File: config.mk
export PLATFORM = asap7
export DESIGN_NAME = mem_arbiter
export DESIGN_NICKNAME = d
export VERILOG_FILES = /design/src/rtl/mem_pkg.sv /design/src/rtl/mem_arbiter.sv
export SDC_FILE = /design/constraint.sdc
export NUM_CORES = 1
export LEC_CHECK = 0
export BUFFER_PORTS_ARGS = -buffer_cell BUFx2_ASAP7_75t_R
export CORE_ASPECT_RATIO = 1.1
export CORE_MARGIN = 2.5
export CORE_UTILIZATION = 38
export CORNER = TC
export DETAILED_ROUTE_END_ITERATION = 10
export HOLD_SLACK_MARGIN = 15.0
export PLACE_DENSITY = 0.89
export SETUP_SLACK_MARGIN = 40.0
export SLEW_MARGIN = 15
export SYNTH_ARGS = -nofsm -noshare
export SYNTH_HDL_FRONTEND = slang
export SYNTH_SLANG_ARGS = --single-unit
export TNS_END_PERCENT = 20
File: constraint.sdc
# times in ps, capacitances in fF
create_clock -name clk -period 525 [get_ports clk]
set_clock_uncertainty 5 [all_clocks]
set_input_delay 26.25 -clock clk [delete_from_list [all_inputs] [get_ports clk]]
set_output_delay 26.25 -clock clk [all_outputs]
set_load 5 [all_outputs]
File: src/rtl/mem_pkg.sv
// Shared constants for the data-RAM arbiter.
// Read-return encoding and byte-mask width.
package mem_pkg;

  localparam int BE_W = 4;

  localparam logic [1:0] RD_NONE = 2'd0;
  localparam logic [1:0] RD_CPU  = 2'd1;
  localparam logic [1:0] RD_LD   = 2'd2;

endpackage

File: src/rtl/mem_arbiter.sv
// Two-port arbiter in front of a single-port data RAM.
// CPU has priority; the loader wins after STARVE_MAX waits.
module mem_arbiter
  import mem_pkg::*;
#(
  parameter int ADDR_W     = 12,
  parameter int DATA_W     = 32,
  parameter int STARVE_MAX = 8
) (
  input  logic              clk,
  input  logic              reset,
  input  logic              cpu_req,
  input  logic [BE_W-1:0]   cpu_we,
  input  logic [ADDR_W-1:0] cpu_addr,
  input  logic [DATA_W-1:0] cpu_wdata,
  output logic              cpu_stall,
  output logic [DATA_W-1:0] cpu_rdata,
  output logic              cpu_rvalid,
  input  logic              ld_req,
  input  logic [BE_W-1:0]   ld_we,
  input  logic [ADDR_W-1:0] ld_addr,
  input  logic [DATA_W-1:0] ld_wdata,
  output logic              ld_gnt,
  output logic [DATA_W-1:0] ld_rdata,
  output logic              ld_rvalid,
  output logic              ram_en,
  output logic [BE_W-1:0]   ram_we,
  output logic [ADDR_W-1:0] ram_addr,
  output logic [DATA_W-1:0] ram_din,
  input  logic [DATA_W-1:0] ram_dout
);

  localparam logic [7:0] SMAX = 8'(STARVE_MAX);

  logic [7:0] cnt_q, cnt_d;
  logic [1:0] rd_q, rd_d;
  logic       cpu_win;
  logic       ld_win;

  // Grants are gated by reset so nothing reaches the RAM while held.
  assign cpu_win = reset & cpu_req & (cnt_q < SMAX);
  assign ld_win  = reset & ld_req & ~cpu_win;

  assign ram_en    = cpu_win | ld_win;
  assign cpu_stall = cpu_req & ~cpu_win;
  assign ld_gnt    = ld_win;

  assign cpu_rdata  = ram_dout;
  assign ld_rdata   = ram_dout;
  assign cpu_rvalid = reset & (rd_q == RD_CPU);
  assign ld_rvalid  = reset & (rd_q == RD_LD);

  // Steer the winning port onto the RAM and pick the read owner.
  always_comb begin
    ram_we   = '0;
    ram_addr = cpu_addr;
    ram_din  = cpu_wdata;
    rd_d     = RD_NONE;
    unique case (1'b1)
      cpu_win: begin
        ram_we = cpu_we;
        rd_d   = (cpu_we == '0) ? RD_CPU : RD_NONE;
      end
      ld_win: begin
        ram_we   = ld_we;
        ram_addr = ld_addr;
        ram_din  = ld_wdata;
        rd_d     = (ld_we == '0) ? RD_LD : RD_NONE;
      end
      default: ;
    endcase
  end

  // Starvation counter: counts loader waits, saturates, clears.
  always_comb begin
    cnt_d = cnt_q;
    if (!ld_req || ld_win) begin
      cnt_d = '0;
    end else if (cnt_q < SMAX) begin
      cnt_d = cnt_q + 8'd1;
    end
  end

  // State registers.
  always_ff @(posedge clk or negedge reset) begin
    if (!reset) begin
      cnt_q <= '0;
      rd_q  <= RD_NONE;
    end else begin
      cnt_q <= cnt_d;
      rd_q  <= rd_d;
    end
  end

endmodule

==> flow_metrics.env, run 1 <==
export IMPL_drtIter0Drc=109
export IMPL_initial_core_util_pct=40.07
export IMPL_timing_hold_violations_final=0
export IMPL_grtUsagem2_pct=11.11
export IMPL_synth_comb_area_leader="compound AO/OA/AOI/OAI gates"
export IMPL_portBuffers=152
export IMPL_ir_worst_vdd_mv=0.7919
export IMPL_numClockSinks=10
export IMPL_clock_fmax_ghz=2.339
export IMPL_post_place_ws_ps=149.9
export IMPL_insertedDiodeCount=0
export IMPL_grtUsageTotal_pct=6.438
export IMPL_path_delay_family="compound AO/OA/AOI/OAI gates"
export IMPL_grt_busiest_layer="M2"
export IMPL_grt_use_m3_pct=10.18
export IMPL_powerDensity_nw_per_um2=3030
export IMPL_viasPerCell=6.754
export IMPL_crit_type="flip-flop to output pin"
export IMPL_cts_root_buf="BUFx2"
export IMPL_post_route_worst_setup_slack_ps=97.44
export IMPL_status="complete, no violations"
export IMPL_synth_seq_area_share_pct=15.23
export IMPL_drive_gt1_share_pct=66.88
export IMPL_clk_path_buf_depth=2
export IMPL_ctsHoldBuffers=5
export IMPL_htree_levels=1
export IMPL_synthCells=226
export IMPL_min_period_over_period_pct=81.44
export IMPL_vias=2526
export IMPL_synthAdderAreaFrac_pct=0
export IMPL_clk_pin_slew_ps=20
export IMPL_yosys_area_share_simple_pct=25.07
export IMPL_leakage_nw=23.68
export IMPL_required_ps=494
export IMPL_first_pass_iters=4
export IMPL_cts_repair_resized=0
export IMPL_critical_path_arrival_ps=396
export IMPL_max_stage_delay_ps=84
export IMPL_slew_headroom_pct=39.87
export IMPL_layout_nets=447
export IMPL_m4_usage_pct=5.823
export IMPL_worstSetupStartpointType="flip-flop"
export IMPL_yosysWarnings=1
export IMPL_fp_dieW_microns=12.72
export IMPL_io_pins=249
export IMPL_drtAntennaViolNets=0
export IMPL_post_cts_repair_setup_buffers=0
export IMPL_core_area_sq_um=62.11
export IMPL_grt_first_pass_wirelength_microns=1409
export IMPL_setup_tns_ps=0
export IMPL_drv_cap=0
export IMPL_rsz0062_at_grt="no"
export IMPL_cts_made_buffers=3
export IMPL_cts_tree="built"
export IMPL_holdPathStages=4
export IMPL_ys_seq_elements=10
export IMPL_grt_max_degree=60
export IMPL_drv_slew=0
export IMPL_clk_latency_ps=39
export IMPL_place_congestion=0.5276
export IMPL_final_cell_area_sq_um=32.47
export IMPL_syn_to_final_growth_pct=30.46
export IMPL_crit_path_end_kind="output pin"
export IMPL_dieArea_sq_um=171.5
export IMPL_cp_max_fo=25
export IMPL_crit_buf_inv=2
export IMPL_ys_types=25
export IMPL_path_cells="AND5x2, AO21x1, BUFx3, AO22x1, BUFx2"
export IMPL_synth_compound_area_share_pct=31.05
export IMPL_worstRegToRegCells=4
export IMPL_wl_per_cell_microns=2.610
export IMPL_drc=0
export IMPL_grt_overflow=0
export IMPL_rows=30
export IMPL_die_y_microns=13.49
export IMPL_worst_pin_slew_ps=192.4
export IMPL_synth_area_sq_um=24.89
export IMPL_synth_xor_area_share_pct=0.6444
export IMPL_final_min_clock_period_ps=427.6
export IMPL_cp_slowest_cell="AO21x1"
export IMPL_cp_depth=5
export IMPL_syn_area_per_cell_sq_um=0.1101
export IMPL_finalSetupViolations=0
export IMPL_grt_pass1_vias=2456
export IMPL_dp_hpwl_microns=830.1
export IMPL_place_area_sq_um=31.71
export IMPL_hold_slack_ps=21.08
export IMPL_wirelength_microns=976
export IMPL_min_path_type="input port to flip-flop"
[worst paths after layout]
path,startpoint,endpoint,slack [ps]
worst max register to register,cnt_q[3],rd_q[1],200
worst min-delay path,ld_we[1],rd_q[1],21
worst max-delay path,cnt_q[3],ram_addr[11],97
max in group asynchronous,reset,rd_q[0],448
min in group asynchronous,reset,cnt_q[7],29
worst min register to register,cnt_q[4],cnt_q[4],56
[area by class of cell]
cell class,instances,area (sq um)
inverters,8,0.3499
flip-flops and latches,10,3.791
well taps,60,1.750
tie cells,10,0.4374
repair buffers,159,11.62
multi-input cells,123,14.13
fillers,329,29.64
clock buffers,4,0.3937
[routing by layer]
layer | part of all wire (%) | wire (microns)
M2 | 30 | 289
M7 | 0 | 0
M4 | 19 | 183
M5 | 15 | 149
M6 | 0.72 | 7
M3 | 35 | 346
[Yosys cell counts]
| library cell | count | area [sq um] |
|---|---|---|
| AND2x2 | 3 | 0.2624 |
| AND3x1 | 49 | 4.287 |
| AND5x2 | 1 | 0.2916 |
| AO21x1 | 1 | 0.08748 |
| AO22x1 | 7 | 0.9185 |
| AO22x2 | 38 | 5.540 |
| AO31x2 | 1 | 0.2333 |
| AO32x1 | 4 | 0.4666 |
| AOI21x1 | 2 | 0.2333 |
| AOI22x1 | 1 | 0.1458 |
| BUFx2 | 77 | 5.613 |
| BUFx3 | 1 | 0.08748 |
| BUFx6f | 6 | 0.8748 |
| DFFASRHQNx1 | 10 | 3.791 |
| INVx1 | 8 | 0.3499 |
| NAND2x1 | 1 | 0.08748 |
| NAND2x2 | 1 | 0.1458 |
| NAND3x1 | 1 | 0.1604 |
| NOR2x1 | 8 | 0.6998 |
| OA21x2 | 1 | 0.1021 |
| OR2x2 | 1 | 0.08748 |
| OR4x1 | 1 | 0.1021 |
| OR5x1 | 1 | 0.1166 |
| TIEHIx1 | 1 | 0.04374 |
| XNOR2x2 | 1 | 0.1604 |
[metrics by stage]
| step | instances | utilization (%) | power (mW) |
|---|---|---|---|
| floorplan | 235 | - | 0.07712 |
| global placement | 365 | 51.06 | 0.07857 |
| CTS | 374 | 52.28 | 0.09949 |
| finish | 374 | 52.28 | 0.09838 |
| detailed placement | 365 | 51.06 | 0.07925 |
| global route | 374 | 52.28 | 0.1025 |
[sequential cells by signal, indices dropped and copies added, names as in the netlist]
name   cells
cnt_q      8
rd_q       2
[kinds of logic (layout without fill, tap and decap cells)]
logic type,count (synthesis),after routing
xor+xnor,1,1
buf+inv,92,171
compound gates,55,55
flops,10,10
simple gates,67,67
other cells,1,10
[placed cells by master (no fill, tap or decap), drive strengths merged]
cell / netlist / routed
AND2: 3 / 3
AND3: 49 / 49
OR5: 1 / 1
DFFASRHQN: 10 / 10
BUF: 84 / 163
INV: 8 / 8
NOR2: 8 / 8
XNOR2: 1 / 1
OR2: 1 / 1
AO21: 1 / 1
OA21: 1 / 1
AND5: 1 / 1
NAND2: 2 / 2
NAND3: 1 / 1
TIEHI: 1 / 10
AO31: 1 / 1
AO22: 45 / 45
AO32: 4 / 4
AOI21: 2 / 2
OR4: 1 / 1
AOI22: 1 / 1
[power by group]
part / switching (mW) / internal, mW
Clock: 0.00741 / 0.0122
Sequential: 0.000617 / 0.0138
Combinational: 0.0346 / 0.0298
[worst min-delay path: stages]
cell and delay (ps):
BUFx2 14, OR4x1 15, BUFx2 17, NOR2x1 8
(Power assumes the default switching activity.)
==> run 2, diff against run 1 <==
Settings changed: CORE_UTILIZATION 38 to 35, PLACE_DENSITY 0.89 to 0.83.
Clock period 525 ps to 410 ps, I/O delays scaled along.
==> flow_metrics.env, run 2 (same netlist as run 1, synthesis figures left out) <==
export IMPL_path_delay_family="simple AND/OR/NAND/NOR gates"
export IMPL_regMostFlops="cnt_q"
export IMPL_wl_per_cell_microns=2.507
export IMPL_reg_top3="cnt_q: 8 flops, rd_q: 2 flops"
export IMPL_status="complete, no violations"
export IMPL_post_route_worst_setup_slack_ps=53.62
export IMPL_crit_path_end_kind="output pin"
export IMPL_place_congestion=0.5222
export IMPL_clk_pin_slew_ps=19
export IMPL_ir_worst_vdd_mv=1.478
export IMPL_layout_common_cells="BUFx2, AND3x1, AO22x2"
export IMPL_drv_cap=0
export IMPL_worstSetupStartpointType="flip-flop"
export IMPL_viasPerCell=6.436
export IMPL_critical_path_arrival_ps=331
export IMPL_cts_made_buffers=3
export IMPL_timing_hold_violations_final=0
export IMPL_htree_levels=1
export IMPL_grt_pass1_vias=2389
export IMPL_drv_slew=0
export IMPL_dp_hpwl_microns=826.6
export IMPL_final_cell_area_sq_um=32.98
export IMPL_rsz0062_at_grt="no"
export IMPL_min_path_type="input port to flip-flop"
export IMPL_final_cells=383
export IMPL_drive_gt1_share_pct=67.40
export IMPL_crit_type="flip-flop to output pin"
export IMPL_clock_fmax_ghz=2.806
export IMPL_grt_overflow=0
export IMPL_clk_latency_ps=39
export IMPL_worst_pin_slew_ps=173.6
export IMPL_layout_commonest_cell="BUFx2"
export IMPL_post_place_ws_ps=102.0
export IMPL_min_period_over_period_pct=86.92
export IMPL_portBuffers=152
export IMPL_place_area_sq_um=32.00
export IMPL_rows=32
export IMPL_placed_cells=371
export IMPL_grt_first_pass_wirelength_microns=1371
export IMPL_finalSetupViolations=0
export IMPL_cts_tree="built"
export IMPL_finalPower_mw=0.1267
export IMPL_first_pass_iters=4
export IMPL_largest_register_ffs=8
export IMPL_max_stage_delay_ps=84
export IMPL_die_y_microns=13.84
export IMPL_io_pins=249
export IMPL_leakage_nw=24.21
export IMPL_wirelength_microns=960
export IMPL_hold_slack_ps=17.21
export IMPL_initial_core_util_pct=36.04
export IMPL_core_area_sq_um=69.05
export IMPL_drc=0
export IMPL_insertedDiodeCount=0
export IMPL_crit_buf_inv=1
export IMPL_layout_nets=452
export IMPL_cp_max_fo=49
export IMPL_slew_headroom_pct=45.76
export IMPL_path_cells="AND5x2, NAND2x2, AO22x2, BUFx2"
export IMPL_vias=2465
export IMPL_grt_max_degree=50
export IMPL_post_cts_repair_setup_buffers=0
export IMPL_dieArea_sq_um=180.5
export IMPL_drtAntennaViolNets=0
export IMPL_numClockSinks=10
export IMPL_cts_root_buf="BUFx2"
export IMPL_drtIter0Drc=13
export IMPL_required_ps=385
export IMPL_post_route_util_pct=47.76
export IMPL_final_min_clock_period_ps=356.4
export IMPL_grtUsageTotal_pct=5.969
export IMPL_setup_tns_ps=0
export IMPL_cp_slowest_cell="NAND2x2"
export IMPL_fp_dieW_microns=13.04
export IMPL_syn_to_final_growth_pct=32.51
export IMPL_clk_path_buf_depth=2
export IMPL_powerDensity_nw_per_um2=3843
[run 2: layout make-up]
type                       count  area (sq um)
sequential                    10         3.791
timing repair buffer         164         12.01
tie                           10        0.4374
multi-input combinational    123         14.13
clock buffer                   4        0.3937
inverter                       8        0.3499
tap                           64         1.866
fill                         367         36.07
[run 2: final timing paths]
kind                       startpoint     endpoint  slack (ps)  cells after the start
max                          cnt_q[3]  ram_din[12]          54                      4
min                         cpu_we[3]      rd_q[0]          17                      4
max reg2reg                  cnt_q[7]      rd_q[1]         155                      5
min reg2reg                  cnt_q[3]     cnt_q[3]          54                      1
max in group asynchronous       reset      rd_q[0]         328                      3
min in group asynchronous       reset     cnt_q[3]          42                      3
[run 2: per-layer routing]
layer / global-route usage (%) / routed length [microns] / vias up
M1: - / - / 928
M2: 10.24 / 273 / 1139
M3: 9.277 / 333 / 221
M4: 5.399 / 200 / 150
M5: 4.881 / 145 / 27
M6: 0.6211 / 7 / 0
M7: 0 / 0 / -
[run 2: repair_timing]
item,in CTS,in global routing
hold endpoints to repair,12,0
resized for setup,0,0
hold buffers,8,0
[run 2: report_power, final]
part / switching (mW) / internal (mW) / leakage (nW) / total [mW]
sequential: 0.000789 / 0.0176 / 1.44 / 0.0184
clock: 0.00978 / 0.0156 / 0.443 / 0.0254
combinational: 0.0444 / 0.0385 / 22.3 / 0.0830
[run 2: tightest hold or removal path: cells and delay by family]
family                 cells  cell delay [ps]
and+or+nand+nor            2               26
buffers and inverters      2               30
==> run 3, diff against run 2 <==
Settings changed: BUFFER_PORTS_ARGS -buffer_cell BUFx2_ASAP7_75t_R to -buffer_cell BUFx4_ASAP7_75t_R.
==> flow_metrics.env, run 3 (same netlist as run 1, synthesis figures left out) <==
export IMPL_reg_top3="cnt_q: 8 flops, rd_q: 2 flops"
export IMPL_numClockSinks=10
export IMPL_clk_path_buf_depth=2
export IMPL_grt_first_pass_wirelength_microns=1406
export IMPL_grtUsageTotal_pct=6.233
export IMPL_grt_use_m3_pct=9.771
export IMPL_wirelength_microns=990
export IMPL_p_sw_mw=0.05495
export IMPL_layout_nets=448
export IMPL_syn_to_final_growth_pct=49.03
export IMPL_seq_power_share_pct=12.9
export IMPL_fp_dieW_microns=13.04
export IMPL_drv_cap=0
export IMPL_grt_busiest_layer="M2"
export IMPL_rows=32
export IMPL_holdPathStages=4
export IMPL_post_place_ws_ps=99.08
export IMPL_worst_pin_slew_ps=174.7
export IMPL_m4_usage_pct=5.981
export IMPL_leakage_nw=31.77
export IMPL_grt_pass1_vias=2405
export IMPL_layout_commonest_cell="BUFx4"
export IMPL_clockPowerShare_pct=17.8
export IMPL_grt_overflow=0
export IMPL_dieArea_sq_um=180.5
export IMPL_core_area_sq_um=69.05
export IMPL_required_ps=385
export IMPL_cts_repair_resized=0
export IMPL_grt_max_degree=52
export IMPL_cp_max_fo=49
export IMPL_finalSetupViolations=0
export IMPL_cts_root_buf="BUFx2"
export IMPL_post_route_worst_setup_slack_ps=47.90
export IMPL_drc=0
export IMPL_worstSetupStartpointType="flip-flop"
export IMPL_worstRegToRegCells=3
export IMPL_ir_worst_vdd_mv=1.168
export IMPL_drive_gt1_share_pct=66.98
export IMPL_final_min_clock_period_ps=362.1
export IMPL_slew_headroom_pct=45.41
export IMPL_vias=2468
export IMPL_powerDensity_nw_per_um2=3845
export IMPL_drtAntennaViolNets=0
export IMPL_setup_tns_ps=0
export IMPL_clock_fmax_ghz=2.762
export IMPL_initial_core_util_pct=36.04
export IMPL_critical_path_arrival_ps=337
export IMPL_min_period_over_period_pct=88.32
export IMPL_timing_hold_violations_final=0
export IMPL_r2r_slack_ps=153
export IMPL_post_cts_repair_setup_buffers=0
export IMPL_dp_hpwl_microns=838.5
export IMPL_place_congestion=0.5159
export IMPL_io_pins=249
export IMPL_clk_pin_slew_ps=20
export IMPL_htree_levels=1
export IMPL_cts_tree="built"
export IMPL_regMostFlops="cnt_q"
export IMPL_viasPerCell=6.512
export IMPL_p_sw_share_pct=38.52
export IMPL_wl_per_cell_microns=2.612
export IMPL_post_route_util_pct=53.72
export IMPL_die_y_microns=13.84
export IMPL_min_path_type="input port to flip-flop"
export IMPL_clk_latency_ps=39
export IMPL_insertedDiodeCount=0
export IMPL_portBuffers=152
export IMPL_rsz0062_at_grt="yes"
export IMPL_crit_path_end_kind="output pin"
export IMPL_crit_type="flip-flop to output pin"
export IMPL_power_frac_comb_pct=69.4
export IMPL_status="complete, no violations"
export IMPL_first_pass_iters=2
export IMPL_cts_made_buffers=3
export IMPL_drtIter0Drc=54
export IMPL_p_int_mw=0.08765
export IMPL_largest_register_ffs=8
export IMPL_grtUsagem2_pct=9.951
export IMPL_layout_common_cells="BUFx4, AND3x1, AO22x2"
export IMPL_drv_slew=0
[run 3: changes by cell type in the layout (fill, tap and decap cells not counted), sizes merged]
cell,change
BUF,-4
[run 3: what timing repair did]
action                                 CTS  global route
hold buffers                             6             0
setup endpoints to repair                0            16
endpoints found under the hold margin   12             0
[run 3: per-stage QoR]
step	area (sq um)	hold slack [ps]	instances	power, mW
after global routing	37.09	19.01	379	0.1479
after CTS	37.09	18.87	379	0.1438
after detailed placement	36.26	36.15	369	0.1178
final	37.09	20.84	379	0.1426
after floorplan	25.28	-5.663	235	0.09875
after global placement	36.26	36.15	369	0.1170
[run 3: final cells by class]
class | count | area, sq um
tap | 64 | 1.866
multi-input combinational | 123 | 14.13
tie | 10 | 0.4374
sequential | 10 | 3.791
inverter | 8 | 0.3499
timing repair buffer | 160 | 16.13
fill | 369 | 31.96
clock buffer | 4 | 0.3937
[run 3: power by group through the flow]
stage	Clock, mW	Combinational [mW]	Sequential [mW]
after floorplan	0	0.0800	0.0188
after global placement	0	0.0982	0.0188
after detailed placement	0	0.0989	0.0189
after CTS	0.0257	0.0997	0.0184
after global routing	0.0268	0.103	0.0184
final	0.0253	0.0989	0.0184
[run 3: metal layers]
layer / wire length (microns) / vias to the layer above / share of wire, %
M4: 223 / 149 / 23
M6: 8 / 0 / 0.81
M7: 0 / - / 0
M1: - / 920 / -
M3: 345 / 225 / 35
M2: 254 / 1145 / 26
M5: 158 / 29 / 16
[run 3: critical path, stage by stage (launching register included)]
cell and delay [ps]:
DFFASRHQNx1 68, AND5x2 54, NAND2x2 84, AO22x2 48, BUFx4 30
[run 3: worst paths after layout]
check	from	to
setup reg to reg	cnt_q[3]	rd_q[0]
max in group asynchronous	reset	rd_q[1]
min in group asynchronous	reset	cnt_q[6]
hold reg to reg	cnt_q[5]	cnt_q[5]
setup / recovery	cnt_q[3]	ram_din[18]
hold / removal	ld_we[1]	rd_q[1]
